$ cat src/rtl/isp_uart_frame_rx.sv
// Command-frame receiver behind the UART core: pulls bytes with a CSN/OEN read strobe and
// splits each SOF/LEN/CMD/payload/CHK frame into a cmd strobe, a payload stream and a status pulse.
module isp_uart_frame_rx #(
    parameter int unsigned MAX_LEN        = 64,
    parameter int unsigned HOLDOFF        = 3,
    parameter int unsigned TIMEOUT_CYCLES = 100000,
    parameter logic [7:0]  SOF_BYTE       = 8'hA5
) (
    input  logic       CLK,
    input  logic       RESET_N,
    output logic       uart_csn_o,
    output logic       uart_oen_o,
    input  logic [7:0] uart_data_i,
    input  logic       uart_rxrdy_i,
    input  logic       uart_parity_err_i,
    input  logic       uart_framing_err_i,
    input  logic       uart_overflow_i,
    output logic [7:0] cmd_o,
    output logic       cmd_strobe_o,
    output logic [7:0] pl_data_o,
    output logic       pl_valid_o,
    input  logic       pl_ready_i,
    output logic       pl_last_o,
    output logic       frame_done_o,
    output logic [1:0] frame_status_o,
    output logic       busy_o
);

    // Timeout counter is at least 16 bits and widens if TIMEOUT_CYCLES needs more.
    localparam int unsigned     TmoW    = ($clog2(TIMEOUT_CYCLES) > 16) ? $clog2(TIMEOUT_CYCLES) : 16;
    localparam logic [TmoW-1:0] TmoLast = TmoW'(TIMEOUT_CYCLES - 1);
    localparam logic [7:0]      MaxLen  = 8'(MAX_LEN);
    localparam logic [7:0]      Holdoff = 8'(HOLDOFF);

    localparam logic [1:0] StatOk  = 2'b00;
    localparam logic [1:0] StatChk = 2'b01;
    localparam logic [1:0] StatTmo = 2'b10;
    localparam logic [1:0] StatErr = 2'b11;

    typedef enum logic [2:0] {StHunt, StLen, StCmd, StPayload, StChk} state_e;

    state_e          state_q, state_d;
    logic            en_q;
    logic [7:0]      holdoff_q, holdoff_d;
    logic [TmoW-1:0] tmo_q, tmo_d;
    logic [7:0]      rem_q, rem_d;
    logic [7:0]      sum_q, sum_d;
    logic [7:0]      cmd_q, cmd_d;
    logic            cmd_strobe_q, cmd_strobe_d;
    logic [7:0]      pl_data_q, pl_data_d;
    logic            pl_valid_q, pl_valid_d;
    logic            pl_last_q, pl_last_d;
    logic            frame_done_q, frame_done_d;
    logic [1:0]      frame_status_q, frame_status_d;

    logic       rd_fire, byte_bad, busy, tmo_run, line_abort, tmo_abort;
    logic [7:0] sum_add;

    // en_q keeps the strobe inactive while reset is asserted and on the first cycle after it.
    assign rd_fire    = en_q && uart_rxrdy_i && (holdoff_q == 8'd0) && (!pl_valid_q || pl_ready_i);
    assign byte_bad   = uart_parity_err_i || uart_framing_err_i;
    assign busy       = (state_q != StHunt);
    assign tmo_run    = busy && !(pl_valid_q && !pl_ready_i);
    assign line_abort = busy && (uart_overflow_i || (rd_fire && byte_bad));
    assign tmo_abort  = tmo_run && (tmo_q == TmoLast);
    assign sum_add    = sum_q + uart_data_i;

    always_comb begin
        state_d        = state_q;
        rem_d          = rem_q;
        sum_d          = sum_q;
        cmd_d          = cmd_q;
        cmd_strobe_d   = 1'b0;
        pl_data_d      = pl_data_q;
        pl_valid_d     = pl_valid_q;
        pl_last_d      = pl_last_q;
        frame_done_d   = 1'b0;
        frame_status_d = frame_status_q;

        if (pl_valid_q && pl_ready_i) begin
            pl_valid_d = 1'b0;
            pl_last_d  = 1'b0;
        end

        // An abort discards any byte captured in the same cycle; a pending payload byte survives.
        if (line_abort || tmo_abort) begin
            state_d        = StHunt;
            frame_done_d   = 1'b1;
            frame_status_d = line_abort ? StatErr : StatTmo;
        end else if (rd_fire && !byte_bad) begin
            unique case (state_q)
                StHunt: begin
                    if (uart_data_i == SOF_BYTE) state_d = StLen;
                end
                StLen: begin
                    if (uart_data_i == 8'd0 || uart_data_i > MaxLen) begin
                        state_d        = StHunt;
                        frame_done_d   = 1'b1;
                        frame_status_d = StatErr;
                    end else begin
                        rem_d   = uart_data_i;
                        sum_d   = uart_data_i;
                        state_d = StCmd;
                    end
                end
                StCmd: begin
                    cmd_d        = uart_data_i;
                    cmd_strobe_d = 1'b1;
                    sum_d        = sum_add;
                    state_d      = StPayload;
                end
                StPayload: begin
                    pl_data_d  = uart_data_i;
                    pl_valid_d = 1'b1;
                    pl_last_d  = (rem_q == 8'd1);
                    sum_d      = sum_add;
                    rem_d      = rem_q - 8'd1;
                    if (rem_q == 8'd1) state_d = StChk;
                end
                StChk: begin
                    frame_done_d   = 1'b1;
                    frame_status_d = (sum_add == 8'd0) ? StatOk : StatChk;
                    state_d        = StHunt;
                end
                default: state_d = StHunt;
            endcase
        end
    end

    always_comb begin
        holdoff_d = holdoff_q;
        if (rd_fire) begin
            holdoff_d = Holdoff;
        end else if (holdoff_q != 8'd0) begin
            holdoff_d = holdoff_q - 8'd1;
        end

        tmo_d = tmo_q;
        if (!busy || rd_fire) begin
            tmo_d = '0;
        end else if (tmo_run) begin
            tmo_d = tmo_q + 1'b1;
        end
    end

    always_ff @(posedge CLK or negedge RESET_N) begin
        if (!RESET_N) begin
            state_q        <= StHunt;
            en_q           <= 1'b0;
            holdoff_q      <= 8'd0;
            tmo_q          <= '0;
            rem_q          <= 8'd0;
            sum_q          <= 8'd0;
            cmd_q          <= 8'd0;
            cmd_strobe_q   <= 1'b0;
            pl_data_q      <= 8'd0;
            pl_valid_q     <= 1'b0;
            pl_last_q      <= 1'b0;
            frame_done_q   <= 1'b0;
            frame_status_q <= 2'b00;
        end else begin
            state_q        <= state_d;
            en_q           <= 1'b1;
            holdoff_q      <= holdoff_d;
            tmo_q          <= tmo_d;
            rem_q          <= rem_d;
            sum_q          <= sum_d;
            cmd_q          <= cmd_d;
            cmd_strobe_q   <= cmd_strobe_d;
            pl_data_q      <= pl_data_d;
            pl_valid_q     <= pl_valid_d;
            pl_last_q      <= pl_last_d;
            frame_done_q   <= frame_done_d;
            frame_status_q <= frame_status_d;
        end
    end

    assign uart_csn_o     = !rd_fire;
    assign uart_oen_o     = !rd_fire;
    assign cmd_o          = cmd_q;
    assign cmd_strobe_o   = cmd_strobe_q;
    assign pl_data_o      = pl_data_q;
    assign pl_valid_o     = pl_valid_q;
    assign pl_last_o      = pl_last_q;
    assign frame_done_o   = frame_done_q;
    assign frame_status_o = frame_status_q;
    assign busy_o         = busy;

endmodule

$ cat config.mk
export PLATFORM = asap7
export DESIGN_NAME = isp_uart_frame_rx
export DESIGN_NICKNAME = d
export VERILOG_FILES = /design/src/rtl/isp_uart_frame_rx.sv
export SDC_FILE = /design/constraint.sdc
export NUM_CORES = 1
export LEC_CHECK = 0
export BUFFER_PORTS_ARGS = -buffer_cell BUFx2_ASAP7_75t_R
export CAP_MARGIN = 20
export CORE_MARGIN = 2.5
export CORE_UTILIZATION = 59
export CORNER = TC
export DETAILED_ROUTE_END_ITERATION = 16
export PLACE_DENSITY_LB_ADDON = 0.05
export SLEW_MARGIN = 25
export SYNTH_ARGS = -nofsm -noshare
export SYNTH_HDL_FRONTEND = slang
export SYNTH_SLANG_ARGS = --single-unit
$ cat constraint.sdc
# times in ps, capacitances in fF
create_clock -name CLK -period 491 [get_ports CLK]
set_input_delay 73.65 -clock CLK [delete_from_list [all_inputs] [get_ports CLK]]
set_output_delay 73.65 -clock CLK [all_outputs]
set_load 2 [all_outputs]
==> results of run 1 <==
==> Yosys cell counts (all sizes together) (8+ instances only) <==
cell | instances | share of area, %
DFFASRHQN | 67 | 42
INV | 58 | 4.3
NAND2 | 41 | 6.0
AO21 | 37 | 5.5
AND3 | 34 | 5.1
BUF | 23 | 3.6
NOR2 | 19 | 2.9
AND2 | 17 | 2.7
OA21 | 17 | 2.9
AOI21 | 15 | 2.9
OR3 | 15 | 2.2
OAI21 | 13 | 2.5
XNOR2 | 11 | 2.9
OR2 | 8 | 1.2
OR4 | 8 | 1.4
==> through the flow <==
step                      worst slack, ps  power (mW)  utilization [%]
after floorplan                     96.08      0.4715                -
after global placement              84.33      0.4966            67.91
after detailed placement            77.08      0.5009            67.91
after CTS                           84.04      0.5994            69.40
after global routing                69.90      0.6191            69.40
final                               79.20      0.5979            69.40
==> state kept, by name, indices dropped and copies added, names as in the netlist <==
| signal | count |
|---|---|
| holdoff_q | 8 |
| en_q | 1 |
| tmo_q | 17 |
| pl_last_o | 1 |
| pl_data_o | 8 |
| cmd_o | 8 |
| sum_q | 8 |
| cmd_strobe_o | 1 |
| state_q | 3 |
| frame_done_o | 1 |
| pl_valid_o | 1 |
| frame_status_o | 2 |
| rem_q | 8 |
==> power by group through the flow <==
stage	Clock, mW	Sequential, mW	Combinational [mW]
after detailed placement	0	0.229	0.272
after global routing	0.107	0.227	0.285
after CTS	0.102	0.224	0.273
after floorplan	0	0.219	0.252
final	0.101	0.224	0.273
after global placement	0	0.228	0.268
==> worst max-delay path: stages (launching register included) <==
cell	delay, ps
DFFASRHQNx1	79
OR4x1	45
OR5x1	48
OR5x1	53
AND2x4	32
AND5x2	59
OA211x2	62
NOR2x2	10
==> worst paths after layout <==
check | from | endpoint | slack, ps | depth (start not counted)
max in group asynchronous | RESET_N | state_q[1] | 342 | 2
setup reg to reg | tmo_q[0] | sum_q[2] | 79 | 7
hold reg to reg | holdoff_q[3] | holdoff_q[3] | 57 | 1
setup / recovery | tmo_q[0] | sum_q[2] | 79 | 7
min in group CLK | uart_data_i[1] | cmd_o[1] | 34 | 2
hold / removal | RESET_N | cmd_o[7] | 19 | 1
==> placed cells by master (no fill, tap or decap), types with 4 or more instances in the layout <==
master,instances
XNOR2x2,11
AO21x2,5
OA21x2,17
AO32x1,4
XOR2x2,7
OR2x2,8
NOR2x1,17
AOI21x1,15
AND4x1,6
DFFASRHQNx1,67
TIEHIx1,68
MAJx2,5
OAI21x1,13
OR3x1,15
BUFx2,48
INVx1,57
OR4x1,8
NAND2x1,40
OR5x1,4
AND2x2,15
AND3x1,33
AO21x1,32
==> cells by family after synthesis <==
| family | share of synthesized area (%) |
|---|---|
| AND/OR/NAND/NOR | 25.40 |
| flip-flops | 42.10 |
| other | 0.07250 |
| buffers and inverters | 7.854 |
| XOR/XNOR | 4.785 |
| adder cells (fa/ha/maj) | 1.426 |
| AO/OA/AOI/OAI | 18.37 |
==> per-layer routing <==
layer / track usage, % / vias up / part of all wire, %
M1: - / 1583 / -
M2: 13.18 / 2321 / 37
M3: 12.35 / 223 / 52
M4: 2.097 / 34 / 8.6
M5: 1.767 / 0 / 2.8
M6: 0 / 0 / 0
M7: 0 / - / 0
==> layout make-up <==
| type | count | area share [%] |
|---|---|---|
| clock buffers | 11 | 1.528 |
| clock inverters | 5 | 0.6241 |
| inverters | 58 | 3.787 |
| multi-input cells | 285 | 44.50 |
| flip-flops and latches | 67 | 37.49 |
| well taps | 72 | 3.099 |
| tie cells | 68 | 4.390 |
| repair buffers | 42 | 4.584 |
==> results.txt, run 1 <==
----------------------------------------------------
[Timing]
  Setup-failing EPs final ... 0
  Final Hold Viols ... 0
  Setup tns final ... 0 ps
  Final critical path time including I/O delays and setup ... 411.8 ps
  Slew margin rel. ... 55.35%
  Pin slew with the least headroom to its limit ... 142.9 ps
  Unrepaired setup endpoints after global routing ... false
  Number of pins with negative max-slew slack in the final report ... 0
  Hold slack ... 19.46 ps
  Max Clk Rate ... 2428 MHz
  Clock Skew ... 7.565 ps
  Post-route fraction of the period consumed by the critical path ... 83.87%

[Floorplan]
  Number of cell rows ... 36
  Number of I/O pins ... 40
  Initial standard-cell utilization of the core ... 61.80%
  Die area ... 228.4 µm²
  Die width ... 15.11 µm
  Area of the core ... 97.63 µm²
  Die Y ... 15.11 µm

[GRT]
  Wire length of the first global-routing pass ... 1832 µm
  Global Route Usage Sum ... 6.062%
  Vias in the first global route ... 3765
  Maximum number of pins on one net before global-route repair ... 41
  Total grt overflow ... 0

[Clock network]
  Sinks on Clock Net ... 67
  Clock tree root driver cell ... BUFx2
  Maximum number of buffers from clock root to sink ... 2
  Cts hold-fix bufs ... 0
  CTS buffer count ... 9
  Clock tree from TritonCTS ... built
  Clock latency reported for the late side of the worst-skew pair ... 66 ps
  Post-CTS sizing ... 0
  Post-CTS setup buffers ... 0
  H-Tree Depth ... 3
  Clock-pin slew on the worst setup and hold paths ... 38 ps

[Power and ir drop]
  Clock Power Share ... 16.9%
  Highest ir drop seen on vdd ... 2731 µV
  Net Sw Power ... 0.2403 mW
  Sequential share of power ... 37.5%
  Static leakage ... 48.70 nW
  Net switching fraction of the power ... 40.19%
  Pwr Density ... 8825 nW/µm²
  Internal Power ... 0.3576 mW
  Relative contribution of combinational cells to total power ... 45.6%

[Cells and area]
  Final non-filler cell total ... 608
  Area taken by multi-input logic gates ... 30.15 µm²
  Area occupied by registers ... 25.40 µm²
  Proportion of layout cells with a drive suffix above 1 ... 26.49%
  Post-route cell area ... 67.75 µm²
  Syn-to-layout area delta ... 12.30%
  Number of fillers in the final layout ... 523
  # nets final ... 547
  Diodes inserted ... 0

[Route]
  M2 wire length ... 419 µm
  First-pass iteration count of the detailed router ... 4
  Routed Wire Length ... 1146 µm
  Via/cell ratio ... 6.844
  Total via count in the routed design ... 4161
  Count of nets left with antenna violations after detail routing ... 0
  Count of routing violations after the opening detailed-route iteration ... 94
  WL M3 ... 595 µm
  DRC viols ... 0
  DR WL M4 ... 99 µm
  Average detailed-routed wire length per instance ... 1.885 µm

[Synthesis]
  Warnings, synthesis ... 1
  Sequential fraction of the synthesis area ... 42.10%
  Share of flip-flops with an asynchronous set or reset after synthesis ... 100.0%
  Post-Syn Area ... 60.33 µm²
  Number of register bits inferred by synthesis ... 67
  Top FF cell, synth ... DFFASRHQNx1
  Post-Syn Area per Cell ... 0.1390 µm²
  Number of instances in the synthesized netlist ... 434
  Library cells used by synthesis ... 44

[Setup path]
  CP Class ... flop to flop
  Endpoint arrival time on the critical path ... 461 ps
  Worst-path fanout max ... 16
  Category of the worst setup path launch point ... flop
  Worst endpoint required time ... 541 ps
  Critical path capture point type ... flop

[Place]
  Sum of net half-perimeters after detailed placement ... 847.9 µm
  Post-Place Cells ... 592
  Cell area after placement ... 66.30 µm²
  Placer congestion estimate ... 0.5504
  Number of buffers added on ports ... 39

[Flow run]
  Max-cap viol count ... 0

[Min path]
  Hold Crit Class ... input pin to async pin

[Status]
  Run status ... finished, final reports clean

----------------------------------------------------
(Power assumes the default switching activity.)
==> inputs of run 2 (changes only) <==
- ABC_AREA: unset -> 1
- CORE_UTILIZATION: 59 -> 55
- clock period: 491 -> 374 ps (I/O delays scaled with it)
==> run 2 against run 1 <==
Count of clock-buffer cells in the layout is 4 higher. Non-clock buffer count is 16 higher. Sequential cell count stayed put. Largest power group unchanged. Setup slack worse by 64 ps. Critical endpoint is now frame_status_o[0].
==> results.txt, run 2 <==
----------------------------------------------------
[Route]
  Via/cell ratio ... 6.225 (-9.0%)
  Count of nets left with antenna violations after detail routing ... 0 (unchanged)
  Average detailed-routed wire length per instance ... 1.728 µm (-8.3%)
  Routed Wire Length ... 1244 µm (+8.6%)
  First-pass iteration count of the detailed router ... 3 (-1)
  DRC viols ... 0 (unchanged)
  WL M3 ... 616 µm (+3.5%)
  Count of routing violations after the opening detailed-route iteration ... 82 (-13%)
  Total via count in the routed design ... 4482 (+7.7%)
  DR WL M4 ... 99 µm (unchanged)
  M2 wire length ... 498 µm (+19%)

[Min path]
  Hold Crit Class ... input pin to async pin

[Synthesis]
  Number of register bits inferred by synthesis ... 67 (unchanged)
  Ranking of synthesized cells by area ... DFFASRHQNx1 (38%), NAND2x1 (9.5%), NOR2x1 (7.3%), OAI21x1 (6.9%), INVx1 (5.4%)
  Cell type with the largest total area after synthesis ... DFFASRHQNx1
  Share of the synthesized area in the top cell type ... 37.78% (-4.3 points)
  Most frequent cells after synthesis ... INVx1 (83), NAND2x1 (73), DFFASRHQNx1 (67), NOR2x1 (56), OAI21x1 (40)
  Sequential fraction of the synthesis area ... 37.78% (-4.3 points)
  Share of flip-flops with an asynchronous set or reset after synthesis ... 100.0% (unchanged)
  Warnings, synthesis ... 1 (unchanged)
  Post-Syn Area ... 67.23 µm² (+11%)
  Library cells used by synthesis ... 36 (-18%)
  Post-Syn Area per Cell ... 0.1298 µm² (-6.6%)
  Dominant cell by count in the synthesized netlist ... INVx1
  Top FF cell, synth ... DFFASRHQNx1
  Number of instances in the synthesized netlist ... 518 (+19%)

[Cells and area]
  Proportion of layout cells with a drive suffix above 1 ... 22.81% (-3.7 points)
  Most used cells in the layout excluding fill and tap cells ... INVx1 (83), NAND2x1 (73), TIEHIx1 (68)
  Final non-filler cell total ... 720 (+18%)
  Top register by number of flip-flops ... tmo_q
  Most common library cell in the layout ignoring fill and taps ... INVx1
  Diodes inserted ... 0 (unchanged)
  # nets final ... 652 (+19%)
  Syn-to-layout area delta ... 15.01%
  Number of flip-flops under the largest register name ... 17 (unchanged)
  Number of fillers in the final layout ... 687 (+31%)
  Fraction of the core area covered by cells at the end of the flow ... 64.99% (-4.4 points)
  Area occupied by registers ... 25.40 µm² (unchanged)
  Area taken by multi-input logic gates ... 36.04 µm² (+20%)

[Timing]
  Final Hold Viols ... 0 (unchanged)
  Setup tns final ... 0 ps (unchanged)
  Clock Skew ... 4.081 ps (-3.483 ps)
  Hold slack ... 14.25 ps (-5.202 ps)
  Pin slew with the least headroom to its limit ... 151.9 ps (+8.993 ps)
  Setup-failing EPs final ... 0 (unchanged)
  Unrepaired setup endpoints after global routing ... false
  Number of pins with negative max-slew slack in the final report ... 0 (unchanged)
  Final critical path time including I/O delays and setup ... 358.6 ps (-53.16 ps)
  Slew margin rel. ... 52.54% (-2.8 points)
  Max Clk Rate ... 2788 MHz (+15%)
  Post-route fraction of the period consumed by the critical path ... 95.89% (+12 points)

[GRT]
  Vias in the first global route ... 4326 (+15%)
  Maximum number of pins on one net before global-route repair ... 37 (-9.8%)
  Global Route Usage Sum ... 6.007% (-0.055 points)
  Total grt overflow ... 0 (unchanged)
  Wire length of the first global-routing pass ... 2083 µm (+14%)

[Setup path]
  Crit Reg-Reg Endpoint ... frame_status_o[0]
  Setup slack of the most critical reg-to-reg path ... 15 ps (-64 ps)
  Timing startpoint of the critical path ... sum_q[0]
  Number of cells traversed by the worst register-to-register path ... 11 (+4)
  Worst-path fanout max ... 3 (-13)
  Reg2Reg Launch Point ... sum_q[0]
  Worst endpoint required time ... 418 ps (-123 ps)
  Category of the worst setup path launch point ... flop
  CP Class ... flop to flop
  Endpoint arrival time on the critical path ... 402 ps (-59 ps)
  Critical path capture point type ... flop

[Power and ir drop]
  Highest ir drop seen on vdd ... 6816 µV (+150%)
  Pwr Density ... 8685 nW/µm² (-1.6%)
  Static leakage ... 58.20 nW (+20%)

[Clock network]
  Clock latency reported for the late side of the worst-skew pair ... 62 ps (-4 ps)
  Clock-pin slew on the worst setup and hold paths ... 20 ps (-18 ps)
  Post-CTS setup buffers ... 0 (unchanged)
  Cts hold-fix bufs ... 0 (unchanged)
  Sinks on Clock Net ... 67 (unchanged)
  Post-CTS sizing ... 0 (unchanged)
  CTS buffer count ... 9 (unchanged)
  Maximum number of buffers from clock root to sink ... 2 (unchanged)
  Clock tree root driver cell ... BUFx4
  H-Tree Depth ... 3 (unchanged)
  Clock tree from TritonCTS ... built

[Floorplan]
  Initial standard-cell utilization of the core ... 56.51% (-5.3 points)
  Number of cell rows ... 40 (+11%)
  Die area ... 257.8 µm² (+13%)
  Die Y ... 16.06 µm (+6.2%)
  Area of the core ... 119.0 µm² (+22%)
  Number of I/O pins ... 40 (unchanged)
  Die width ... 16.06 µm (+6.2%)

[Place]
  Post-Place Cells ... 701 (+18%)
  Sum of net half-perimeters after detailed placement ... 1000 µm (+18%)
  Number of buffers added on ports ... 39 (unchanged)
  Placer congestion estimate ... 0.5738 (+4.3%)

[Flow run]
  Max-cap viol count ... 0 (unchanged)

[Status]
  Run status ... finished, final reports clean

----------------------------------------------------
run 2: cell count changes in the layout (fill, tap and decap cells not counted), moves of 6 or more:
cell / before / now
AND3x1: 33 / 27
OAI21x1: 13 / 40
BUFx3: 3 / 17
INVx1: 57 / 83
BUFx2: 48 / 40
OR4x1: 8 / 0
NAND3x1: 1 / 13
NAND2x1: 40 / 73
NOR2x1: 17 / 56
BUFx4: 0 / 9
OR3x1: 15 / 1
run 2: per-stage QoR:
step | worst slack, ps | power [mW] | instance area [µm²]
global placement | 15.98 | 0.5009 | 74.98
global route | 2.928 | 0.6995 | 77.32
CTS | 14.77 | 0.6680 | 76.91
floorplan | 35.99 | 0.4679 | 70.16
detailed placement | 15.80 | 0.5038 | 74.98
finish | 15.36 | 0.6715 | 77.32
run 2: worst max path at each step:
stage	end	slack, ps	cells past startpoint
global route	frame_status_o[0]	3	11
CTS	pl_data_o[6]	15	9
floorplan	pl_data_o[7]	36	9
detailed placement	frame_status_o[0]	16	11
global placement	frame_status_o[0]	16	11
finish	frame_status_o[0]	15	11
run 2: kinds of logic after synthesis:
group                      Yosys count  synth area share (%)
and+or+nand+nor                    210                 30.34
AOI/OAI and AO/OA                  115                 18.67
buffers and inverters              106                 8.545
DFF                                 67                 37.78
xor gates and xnor gates            18                 4.294
adders and majority gates            1                0.3036
other                                1               0.06506
run 2: power breakdown:
part           switching, mW  internal, mW  total [mW]  leakage, nW
Combinational          0.170         0.121       0.291         44.4
Sequential            0.0251         0.191       0.216         11.3
Clock                 0.0702        0.0946       0.165         2.47
Total                  0.265         0.407       0.672         58.2
run 2: metal layers:
metal / vias up / GRT usage (%) / part of all wire [%]
M2: 2470 / 13.67 / 40
M6: 0 / 0 / 0
M7: - / 0 / 0
M4: 28 / 2.117 / 8.0
M5: 0 / 1.360 / 2.3
M1: 1794 / - / -
M3: 190 / 11.99 / 50
run 2: area by class of cell:
class / instances / area share [%]
clock buffers: 15 / 2.489
inverters: 88 / 5.205
multi-input cells: 344 / 46.62
flip-flops and latches: 67 / 32.85
well taps: 80 / 3.017
tie cells: 68 / 3.847
repair buffers: 58 / 5.978
run 2: worst max-delay path, cell delays in order, from the launching register on:
cell and delay, ps:
DFFASRHQNx1 69, INVx1 21, NAND2x1 20, INVx1 15, FAx1 82, NAND3x1 41, NOR2x1 21, OAI21x1 11
NOR2x1 13, NAND2x1 19, OAI21x1 13, AOI21x1 13
